`src/rtl/multicycle_control_if.sv`:
```
// multicycle_control_if: opcode/handshake inputs and control outputs between the controller and the datapath
interface multicycle_control_if #(
   parameter int OPCODE_W = 7,
   parameter int ALUOP_W  = 2,
   parameter int CNT_W    = 32
);
   logic [OPCODE_W-1:0] opcode;
   logic                mem_ready;
   logic                zero;
   logic                pc_en;
   logic                ir_write;
   logic                iord;
   logic                mem_read;
   logic                mem_write;
   logic                reg_write;
   logic [1:0]          wb_sel;
   logic [1:0]          alu_src_a;
   logic [1:0]          alu_src_b;
   logic [ALUOP_W-1:0]  alu_op;
   logic                pc_source;
   logic                illegal_instr;
   logic [CNT_W-1:0]    retired_cnt;
   modport master (
      output opcode, mem_ready, zero,
      input  pc_en, ir_write, iord, mem_read, mem_write, reg_write, wb_sel,
             alu_src_a, alu_src_b, alu_op, pc_source, illegal_instr, retired_cnt
   );
   modport slave (
      input  opcode, mem_ready, zero,
      output pc_en, ir_write, iord, mem_read, mem_write, reg_write, wb_sel,
             alu_src_a, alu_src_b, alu_op, pc_source, illegal_instr, retired_cnt
   );
endinterface

```
`src/rtl/multicycle_control.sv`:
```
// multicycle_control: Moore FSM sequencing RV64I instructions through fetch/decode/execute/memory/writeback
module multicycle_control #(
   parameter int OPCODE_W = 7,
   parameter int ALUOP_W  = 2,
   parameter int CNT_W    = 32
) (
   input logic                 clk,
   input logic                 reset,
   multicycle_control_if.slave bus
);
   typedef enum logic [3:0] {
      S_FETCH, S_DECODE, S_EXEC_R, S_EXEC_I, S_ALU_WB, S_MEM_ADDR,
      S_MEM_RD, S_MEM_WB, S_MEM_WR, S_BRANCH, S_JAL, S_ILLEGAL
   } state_t;
   localparam logic [OPCODE_W-1:0] OP_R   = OPCODE_W'(7'b0110011);
   localparam logic [OPCODE_W-1:0] OP_I   = OPCODE_W'(7'b0010011);
   localparam logic [OPCODE_W-1:0] OP_LD  = OPCODE_W'(7'b0000011);
   localparam logic [OPCODE_W-1:0] OP_SD  = OPCODE_W'(7'b0100011);
   localparam logic [OPCODE_W-1:0] OP_BR  = OPCODE_W'(7'b1100011);
   localparam logic [OPCODE_W-1:0] OP_JAL = OPCODE_W'(7'b1101111);
   state_t           r_state, w_next, w_dec;
   logic [CNT_W-1:0] r_cnt;
   logic             w_retire;
   assign w_dec = bus.opcode == OP_R                          ? S_EXEC_R   :
                  bus.opcode == OP_I                          ? S_EXEC_I   :
                  (bus.opcode == OP_LD || bus.opcode == OP_SD) ? S_MEM_ADDR :
                  bus.opcode == OP_BR                         ? S_BRANCH   :
                  bus.opcode == OP_JAL                        ? S_JAL      : S_ILLEGAL;
   // a store retires only on the cycle its write completes
   assign w_retire = r_state == S_ALU_WB || r_state == S_MEM_WB || r_state == S_BRANCH ||
                     r_state == S_JAL || (r_state == S_MEM_WR && bus.mem_ready);
   assign bus.retired_cnt = r_cnt;
   always_ff @(posedge clk) begin
      if (reset) begin
         r_state <= S_FETCH;
         r_cnt   <= '0;
      end else begin
         r_state <= w_next;
         if (w_retire) r_cnt <= r_cnt + CNT_W'(1);
      end
   end
   // outputs are gated by reset so an in-flight memory access drops immediately
   always_comb begin
      w_next            = r_state;
      bus.pc_en         = 1'b0;
      bus.ir_write      = 1'b0;
      bus.iord          = 1'b0;
      bus.mem_read      = 1'b0;
      bus.mem_write     = 1'b0;
      bus.reg_write     = 1'b0;
      bus.wb_sel        = 2'b00;
      bus.alu_src_a     = 2'b00;
      bus.alu_src_b     = 2'b00;
      bus.alu_op        = '0;
      bus.pc_source     = 1'b0;
      bus.illegal_instr = 1'b0;
      if (!reset)
         case (r_state)
            S_FETCH: begin
               bus.mem_read  = 1'b1;
               bus.alu_src_b = 2'b01;
               bus.ir_write  = bus.mem_ready;
               bus.pc_en     = bus.mem_ready;
               w_next        = bus.mem_ready ? S_DECODE : S_FETCH;
            end
            S_DECODE: begin
               bus.alu_src_a = 2'b10;
               bus.alu_src_b = 2'b11;
               w_next        = w_dec;
            end
            S_EXEC_R: begin
               bus.alu_src_a = 2'b01;
               bus.alu_op    = ALUOP_W'(2'b10);
               w_next        = S_ALU_WB;
            end
            S_EXEC_I: begin
               bus.alu_src_a = 2'b01;
               bus.alu_src_b = 2'b10;
               bus.alu_op    = ALUOP_W'(2'b11);
               w_next        = S_ALU_WB;
            end
            S_ALU_WB: begin
               bus.reg_write = 1'b1;
               w_next        = S_FETCH;
            end
            S_MEM_ADDR: begin
               bus.alu_src_a = 2'b01;
               bus.alu_src_b = 2'b10;
               w_next        = bus.opcode == OP_LD ? S_MEM_RD : S_MEM_WR;
            end
            S_MEM_RD: begin
               bus.iord     = 1'b1;
               bus.mem_read = 1'b1;
               w_next       = bus.mem_ready ? S_MEM_WB : S_MEM_RD;
            end
            S_MEM_WB: begin
               bus.reg_write = 1'b1;
               bus.wb_sel    = 2'b01;
               w_next        = S_FETCH;
            end
            S_MEM_WR: begin
               bus.iord      = 1'b1;
               bus.mem_write = 1'b1;
               w_next        = bus.mem_ready ? S_FETCH : S_MEM_WR;
            end
            S_BRANCH: begin
               bus.alu_src_a = 2'b01;
               bus.alu_op    = ALUOP_W'(2'b01);
               bus.pc_source = 1'b1;
               bus.pc_en     = bus.zero;
               w_next        = S_FETCH;
            end
            S_JAL: begin
               bus.pc_en     = 1'b1;
               bus.pc_source = 1'b1;
               bus.reg_write = 1'b1;
               bus.wb_sel    = 2'b10;
               w_next        = S_FETCH;
            end
            S_ILLEGAL: begin
               bus.illegal_instr = 1'b1;
               w_next            = S_FETCH;
            end
            default: w_next = S_FETCH;
         endcase
   end
endmodule

```
`src/flat_wrapper.sv`:
```
// flat-port wrapper written by rule: the top's interface ports become plain ports
module multicycle_control_flat 
#(
   parameter int OPCODE_W = 7,
   parameter int ALUOP_W  = 2,
   parameter int CNT_W    = 32
)
  (clk, reset, bus_opcode, bus_mem_ready, bus_zero, bus_pc_en, bus_ir_write, bus_iord, bus_mem_read, bus_mem_write, bus_reg_write, bus_wb_sel, bus_alu_src_a, bus_alu_src_b, bus_alu_op, bus_pc_source, bus_illegal_instr, bus_retired_cnt);
  multicycle_control_if #(.OPCODE_W(OPCODE_W), .ALUOP_W(ALUOP_W), .CNT_W(CNT_W)) bus_i ();
  input logic clk;
  input logic reset;
  input wire logic [$bits(bus_i.opcode)-1:0] bus_opcode;
  input wire logic [$bits(bus_i.mem_ready)-1:0] bus_mem_ready;
  input wire logic [$bits(bus_i.zero)-1:0] bus_zero;
  output wire logic [$bits(bus_i.pc_en)-1:0] bus_pc_en;
  output wire logic [$bits(bus_i.ir_write)-1:0] bus_ir_write;
  output wire logic [$bits(bus_i.iord)-1:0] bus_iord;
  output wire logic [$bits(bus_i.mem_read)-1:0] bus_mem_read;
  output wire logic [$bits(bus_i.mem_write)-1:0] bus_mem_write;
  output wire logic [$bits(bus_i.reg_write)-1:0] bus_reg_write;
  output wire logic [$bits(bus_i.wb_sel)-1:0] bus_wb_sel;
  output wire logic [$bits(bus_i.alu_src_a)-1:0] bus_alu_src_a;
  output wire logic [$bits(bus_i.alu_src_b)-1:0] bus_alu_src_b;
  output wire logic [$bits(bus_i.alu_op)-1:0] bus_alu_op;
  output wire logic [$bits(bus_i.pc_source)-1:0] bus_pc_source;
  output wire logic [$bits(bus_i.illegal_instr)-1:0] bus_illegal_instr;
  output wire logic [$bits(bus_i.retired_cnt)-1:0] bus_retired_cnt;
  assign bus_i.opcode = bus_opcode;
  assign bus_i.mem_ready = bus_mem_ready;
  assign bus_i.zero = bus_zero;
  assign bus_pc_en = bus_i.pc_en;
  assign bus_ir_write = bus_i.ir_write;
  assign bus_iord = bus_i.iord;
  assign bus_mem_read = bus_i.mem_read;
  assign bus_mem_write = bus_i.mem_write;
  assign bus_reg_write = bus_i.reg_write;
  assign bus_wb_sel = bus_i.wb_sel;
  assign bus_alu_src_a = bus_i.alu_src_a;
  assign bus_alu_src_b = bus_i.alu_src_b;
  assign bus_alu_op = bus_i.alu_op;
  assign bus_pc_source = bus_i.pc_source;
  assign bus_illegal_instr = bus_i.illegal_instr;
  assign bus_retired_cnt = bus_i.retired_cnt;
  multicycle_control #(.OPCODE_W(OPCODE_W), .ALUOP_W(ALUOP_W), .CNT_W(CNT_W)) u_core (.clk(clk), .reset(reset), .bus(bus_i));
endmodule
```
`config.mk`:
```
export PLATFORM = ihp-sg13g2
export DESIGN_NAME = multicycle_control_flat
export DESIGN_NICKNAME = d
export VERILOG_FILES = /design/src/rtl/multicycle_control_if.sv /design/src/rtl/multicycle_control.sv /design/src/flat_wrapper.sv
export SDC_FILE = /design/constraint.sdc
export NUM_CORES = 1
export LEC_CHECK = 0
export BUFFER_PORTS_ARGS = -buffer_cell sg13g2_buf_4
export CAP_MARGIN = 40
export CORE_UTILIZATION = 49
export CTS_CLUSTER_DIAMETER = 120
export CTS_CLUSTER_SIZE = 4
export DETAILED_ROUTE_END_ITERATION = 16
export GPL_TIMING_DRIVEN = 1
export PLACE_DENSITY = 0.78
export RECOVER_POWER = 50
export SYNTH_ARGS = -nofsm -noshare
export SYNTH_HDL_FRONTEND = slang
export SYNTH_SLANG_ARGS = --single-unit
export TNS_END_PERCENT = 100
```
`constraint.sdc`:
```
create_clock -name clk -period 1.3 [get_ports clk]
set_input_delay 0.065 -clock clk [delete_from_list [all_inputs] [get_ports clk]]
set_output_delay 0.065 -clock clk [all_outputs]
set_load 0.02 [all_outputs]
```
==> out/qor.csv, run 1 <==
metric,value,unit
status,"complete, no violations",
TritonCTS Buffers,9,
Simple-Gate Fraction of Synth Area,31.4,%
worst reg-to-reg path cell count,9,
synthesized area,3890,um2
"Reg clk slew, reported paths",0.05,ns
RSZ-0062 raised after global routing,true,
vias in the first global route,2125,
drt pass-1 iters,5,
die area,15400,um2
Total Wirelength,7.98,mm
Compound-Gate Fraction of Synth Area,4.94,%
final setup fails,0,
hpwl dp,6.16,mm
initial antenna violation count,0,
gpl congestion,0.495,
peak supply drop,4.15,mV
Root Driver,buf_4,
CP Launch Type,flop,
power per cell area,435,nW/um2
Setup crit end kind,flop,
share of layout cells above drive strength 1,18.7,%
CTS tree,done,
n_diodes,0,
DR vias/cell,5.18,
clock buffer depth,2,
DP Area,5180,um2
Pwr Total,2.34,mW
FP Rows,23,
Final ANT Viol Nets,0,
final net count,418,
post-synthesis xor/xnor area fraction,11.6,%
critical path class,flop to flop,
share of the synthesized area in the top cell type,45.3,%
Critical Path RT,1.40,ns
Max Fclk,0.788,GHz
"commonest non-fill, non-tap cell in the layout",buf_1,
core area,7720,um2
grt total ovfl,0,
Metal3 wire len,3.18,mm
die height,124,um
Pleak,174,nW
clk_skew,0.00947,ns
Area contributors post-synth,"dfrbpq_1 45%, xnor2_1 11%, nor2_1 9.3%",
proportion of synthesized area in mux cells,0.466,%
Fin. Hold Viols,0,
DR DRC count,0,
GRT Overall Usage,7.25,%
Metal2 wire length,4.56,mm
H-tree Lvls,3,
Least-Margin Pin Slew,0.203,ns
critical path arrival,1.37,ns
Synth area leader,dfrbpq_1,
Clock Latency Late Sink,0.22,ns
final std cells w/o fill,412,
#FFs+latches synth,36,
Fillers,381,
unique cell type count in the Yosys netlist,29,
hold slack final,0.0406,ns
Iteration-0 DRC Markers,120,
global-route wire length before repair,12.9,mm
HP Class,input port to flop,
critical path peak fanout,4,
Hold Path Cell Cnt,3,
largest net degree at the start of global routing,9,
fin util,69.7,%
Finished Cell Area,5380,um2
max-fanout violation count,0,
minimum clock period,1.27,ns
WL/cell,19.4,um
Max Slew Vio Count,0,
Well Taps,0,
Ports,59,
post-place setup slack,-0.0297,ns
Max-Cap Viols,0,
Final period util,97.6,%
hold_buf cts,0,
Syn Area/Cell,14.7,um2
Initial Utilization,50.4,%
PortBufs,58,
Die W,124,um
cell count after placement,384,
Metal4 WL,214,um
Mapped Cells,265,
vias post-DR,2133,
most frequent cells in the layout,"72 x buf_1, 48 x nor2_1, 41 x buf_4, 36 x tiehi, 29 x xnor2_1",
relative max-transition margin,91.9,%
Synth Warn #,1,
main combinational cell family by area after synthesis,simple AND/OR/NAND/NOR gates,
setup TNS,0,ns
CTS Sinks,36,
P&R area growth vs syn,38.3,%
post-synthesis sequential area ratio,45.3,%
highest metal used,Metal5,
Final WS setup,0.0307,ns
logic make-up (layout without fill, tap and decap cells):
logic type	after synthesis	in the layout
compound gates	20	20
xor+xnor	31	31
buf+inv	37	149
flops	36	36
mux	1	1
other cells	1	36
simple gates	139	139
worst max-delay path, stage by stage (launching register included):
cell	delay, ns
dfrbpq_2	0.20
nor2b_2	0.12
and3_1	0.18
o21ai_1	0.08
buf_4	0.09
buf_2	0.10
buf_8	0.09
nor4_2	0.11
xnor2_1	0.13
nor2_1	0.05
layer usage:
metal / vias to the layer above / global-route usage (%)
Metal5: - / 0
Metal2: 929 / 19.5
Metal1: 1166 / -
Metal3: 35 / 10.6
Metal4: 3 / 0
cell type report:
| type | count | area, um2 | share of cell area (%) |
|---|---|---|---|
| Clock buffer | 12 | 152 | 2.83 |
| Inverter | 21 | 120 | 2.22 |
| Sequential cell | 36 | 1780 | 33.1 |
| Timing Repair Buffer | 112 | 1090 | 20.3 |
| Tie cell | 36 | 261 | 4.85 |
| Clock inverter | 4 | 21.8 | 0.404 |
| Multi-Input combinational cell | 191 | 1950 | 36.3 |
what timing repair did:
item,CTS,global route
pin swaps,1,10
cloned,0,0
endpoints found under the setup margin,5,30
setup buffers,4,8
resized for setup,1,30
worst paths after layout:
path	start	endpoint	slack (ns)
hold reg to reg	u_core.bus.retired_cnt[11]$_SDFFE_PP0P_	u_core.bus.retired_cnt[11]$_SDFFE_PP0P_	0.33
hold / removal	bus_mem_ready	u_core.r_state[0]$_SDFF_PP0_	0.04
setup / recovery	u_core.r_state[3]$_SDFF_PP0_	u_core.bus.retired_cnt[21]$_SDFFE_PP0P_	0.03
setup reg to reg	u_core.r_state[3]$_SDFF_PP0_	u_core.bus.retired_cnt[21]$_SDFFE_PP0P_	0.03
Yosys cell counts:
library cell,n
nor2_1,50
dfrbpq_1,36
xnor2_1,29
inv_1,21
nand2_1,20
nor3_1,18
buf_1,13
a21oi_1,12
nand3_1,12
nor4_1,12
nand4_1,7
nor2b_1,5
o21ai_1,5
or3_1,4
nand2b_1,3
and2_1,2
buf_2,2
nor4_2,2
xor2_1,2
a21o_1,1
a221oi_1,1
a22oi_1,1
and3_1,1
buf_4,1
mux2_1,1
nand3b_1,1
or2_1,1
or4_1,1
tiehi,1
state kept, by name, summed over array words and instances (netlist names):
register,cells
u_core.bus.retired_cnt,32
u_core.r_state,4
report_power, final:
part / switching [mW] / internal, mW / total, mW
Clock: 0.262 / 0.289 / 0.551
Combinational: 0.153 / 0.109 / 0.261
Sequential: 0.00825 / 1.52 / 1.53
Note: power is estimated with default switching activity, not from simulation.
==> run 2, diff against run 1 <==
--- a/config.mk
+++ b/config.mk
@@ -5,14 +5,14 @@
 export SDC_FILE = /design/constraint.sdc
 export NUM_CORES = 1
 export LEC_CHECK = 0
-export BUFFER_PORTS_ARGS = -buffer_cell sg13g2_buf_4
 export CAP_MARGIN = 40
 export CORE_UTILIZATION = 49
 export CTS_CLUSTER_DIAMETER = 120
 export CTS_CLUSTER_SIZE = 4
 export DETAILED_ROUTE_END_ITERATION = 16
+export DONT_BUFFER_PORTS = 1
 export GPL_TIMING_DRIVEN = 1
-export PLACE_DENSITY = 0.78
+export PLACE_DENSITY = 0.69
 export RECOVER_POWER = 50
 export SYNTH_ARGS = -nofsm -noshare
 export SYNTH_HDL_FRONTEND = slang
==> run 2 against run 1 <==
The flow now finishes with violations (negative hold slack). Sequential power about the same. Critical path depth decreased by 1. Power decreased by 3.0%. Flip-flop and latch count unchanged. Count of clock-buffer cells in the layout decreased by 1. Final area decreased by 11%. Via count decreased by 11%. Critical endpoint is now u_core.bus.retired_cnt[30]$_SDFFE_PP0P_. Largest power group unchanged.
==> out/qor.csv, run 2 (synthesized netlist as in run 1, its figures left out) <==
metric,value,unit
peak supply drop,10.9,mV
DR DRC count,0,
CP startpoint,u_core.bus.retired_cnt[10]$_SDFFE_PP0P_,
TritonCTS Buffers,9,
Well Taps,0,
Fin. Hold Viols,32,
Pleak,198,nW
HP Class,input port to flop,
Final period util,98.5,%
Max Slew Vio Count,0,
PortBufs,0,
status,"complete, but fails checks",
Iteration-0 DRC Markers,102,
final net count,367,
Critical Path RT,1.39,ns
largest net degree at the start of global routing,41,
Hold Path Cell Cnt,1,
hold slack final,-0.102,ns
Fillers,417,
capturing point of the worst reg2reg path,u_core.bus.retired_cnt[30]$_SDFFE_PP0P_,
vias post-DR,1901,
Setup crit end kind,flop,
die height,124,um
vias in the first global route,1886,
H-tree Lvls,3,
max reg flops,32,
R2R Path Start,u_core.bus.retired_cnt[10]$_SDFFE_PP0P_,
Least-Margin Pin Slew,0.311,ns
CTS Sinks,36,
drt pass-1 iters,4,
Pwr Total,2.27,mW
global-route wire length before repair,11.6,mm
final std cells w/o fill,360,
Ports,59,
area occupied by multi-input gates,1950,um2
worst hold start,reset,
WL/cell,20.3,um
Final ANT Viol Nets,0,
clock buffer depth,2,
Root Driver,buf_4,
n_diodes,0,
clk_skew,0.00747,ns
die area,15400,um2
Max Fclk,0.781,GHz
max-fanout violation count,0,
Worst Hold Path EP,u_core.bus.retired_cnt[29]$_SDFFE_PP0P_,
"Reg clk slew, reported paths",0.04,ns
DR vias/cell,5.28,
Clock Latency Late Sink,0.22,ns
fin util,62.1,%
Die W,124,um
core area,7720,um2
GRT Overall Usage,6.67,%
gpl congestion,0.499,
grt total ovfl,0,
most frequent cells in the layout,"48 x nor2_1, 44 x buf_1, 36 x tiehi, 30 x dfrbpq_1, 29 x xnor2_1",
critical path arrival,1.37,ns
cell count after placement,336,
minimum clock period,1.28,ns
P&R area growth vs syn,23.2,%
critical path peak fanout,3,
critical path class,flop to flop,
CTS tree,done,
R2R Setup Slk,0.02,ns
hpwl dp,5.64,mm
RSZ-0062 raised after global routing,true,
Reg area,1770,um2
Max-Cap Viols,0,
initial antenna violation count,0,
CP Launch Type,flop,
worst reg-to-reg path cell count,8,
final setup fails,0,
Initial Utilization,50.4,%
failing checks,negative hold slack,
"commonest non-fill, non-tap cell in the layout",nor2_1,
power per cell area,473,nW/um2
Total Wirelength,7.30,mm
FP Rows,23,
share of layout cells above drive strength 1,12.5,%
relative max-transition margin,87.6,%
run 2: cell type report:
cell class,count,area share (%)
clock inverter,4,0.454
sequential,36,37.0
timing repair buffer,61,10.9
clock buffer,11,3.03
multi-input combinational,191,40.7
tie,36,5.45
inverter,21,2.42
run 2: what timing repair did:
action                                  in CTS  in global routing
setup buffers                                1                  5
endpoints found under the setup margin      12                 31
gates resized for setup                      5                 23
pin swaps                                    2                  5
hold buffers                                 2                  1
hold endpoints to repair                    34                 33
run 2: layer usage:
metal	part of all wire, %	track usage (%)	vias to the layer above	wire length [um]
Metal1	-	-	1056	-
Metal2	57	18.0	815	4190
Metal3	40	9.74	30	2950
Metal4	2.3	0	0	167
Metal5	0	0	-	0
run 2: worst max-delay path by stage:
stage / endpoint / slack [ns] / cells after the start
CTS: u_core.bus.retired_cnt[24]$_SDFFE_PP0P_ / 0.0006 / 7
global placement: u_core.bus.retired_cnt[15]$_SDFFE_PP0P_ / 0.03 / 8
finish: u_core.bus.retired_cnt[30]$_SDFFE_PP0P_ / 0.02 / 8
detailed placement: u_core.bus.retired_cnt[16]$_SDFFE_PP0P_ / -0.01 / 8
global route: u_core.bus.retired_cnt[30]$_SDFFE_PP0P_ / -0.04 / 8
floorplan: u_core.bus.retired_cnt[31]$_SDFFE_PP0P_ / 0.005 / 7
run 2: critical path, stage by stage (launching register included):
cell	delay, ns
dfrbpq_1	0.18
nand3_1	0.14
nor4_2	0.17
o21ai_1	0.07
buf_4	0.09
nor4_2	0.17
buf_2	0.14
nand3_1	0.09
a21oi_1	0.10
run 2: stage by stage:
| stage | cell area, um2 | setup WS [ns] | setup TNS (ns) |
|---|---|---|---|
| global placement | 4410 | 0.0296 | 0 |
| global route | 4800 | -0.0390 | -0.0958 |
| floorplan | 4160 | 0.00532 | 0 |
| CTS | 4630 | 0.000589 | 0 |
| finish | 4800 | 0.0199 | 0 |
| detailed placement | 4410 | -0.0105 | -0.0222 |
run 2: power by group:
part | switching (mW) | total [mW] | internal (mW)
clock network | 0.262 | 0.542 | 0.280
logic | 0.128 | 0.200 | 0.0721
registers | 0.00860 | 1.53 | 1.52
total | 0.398 | 2.27 | 1.87
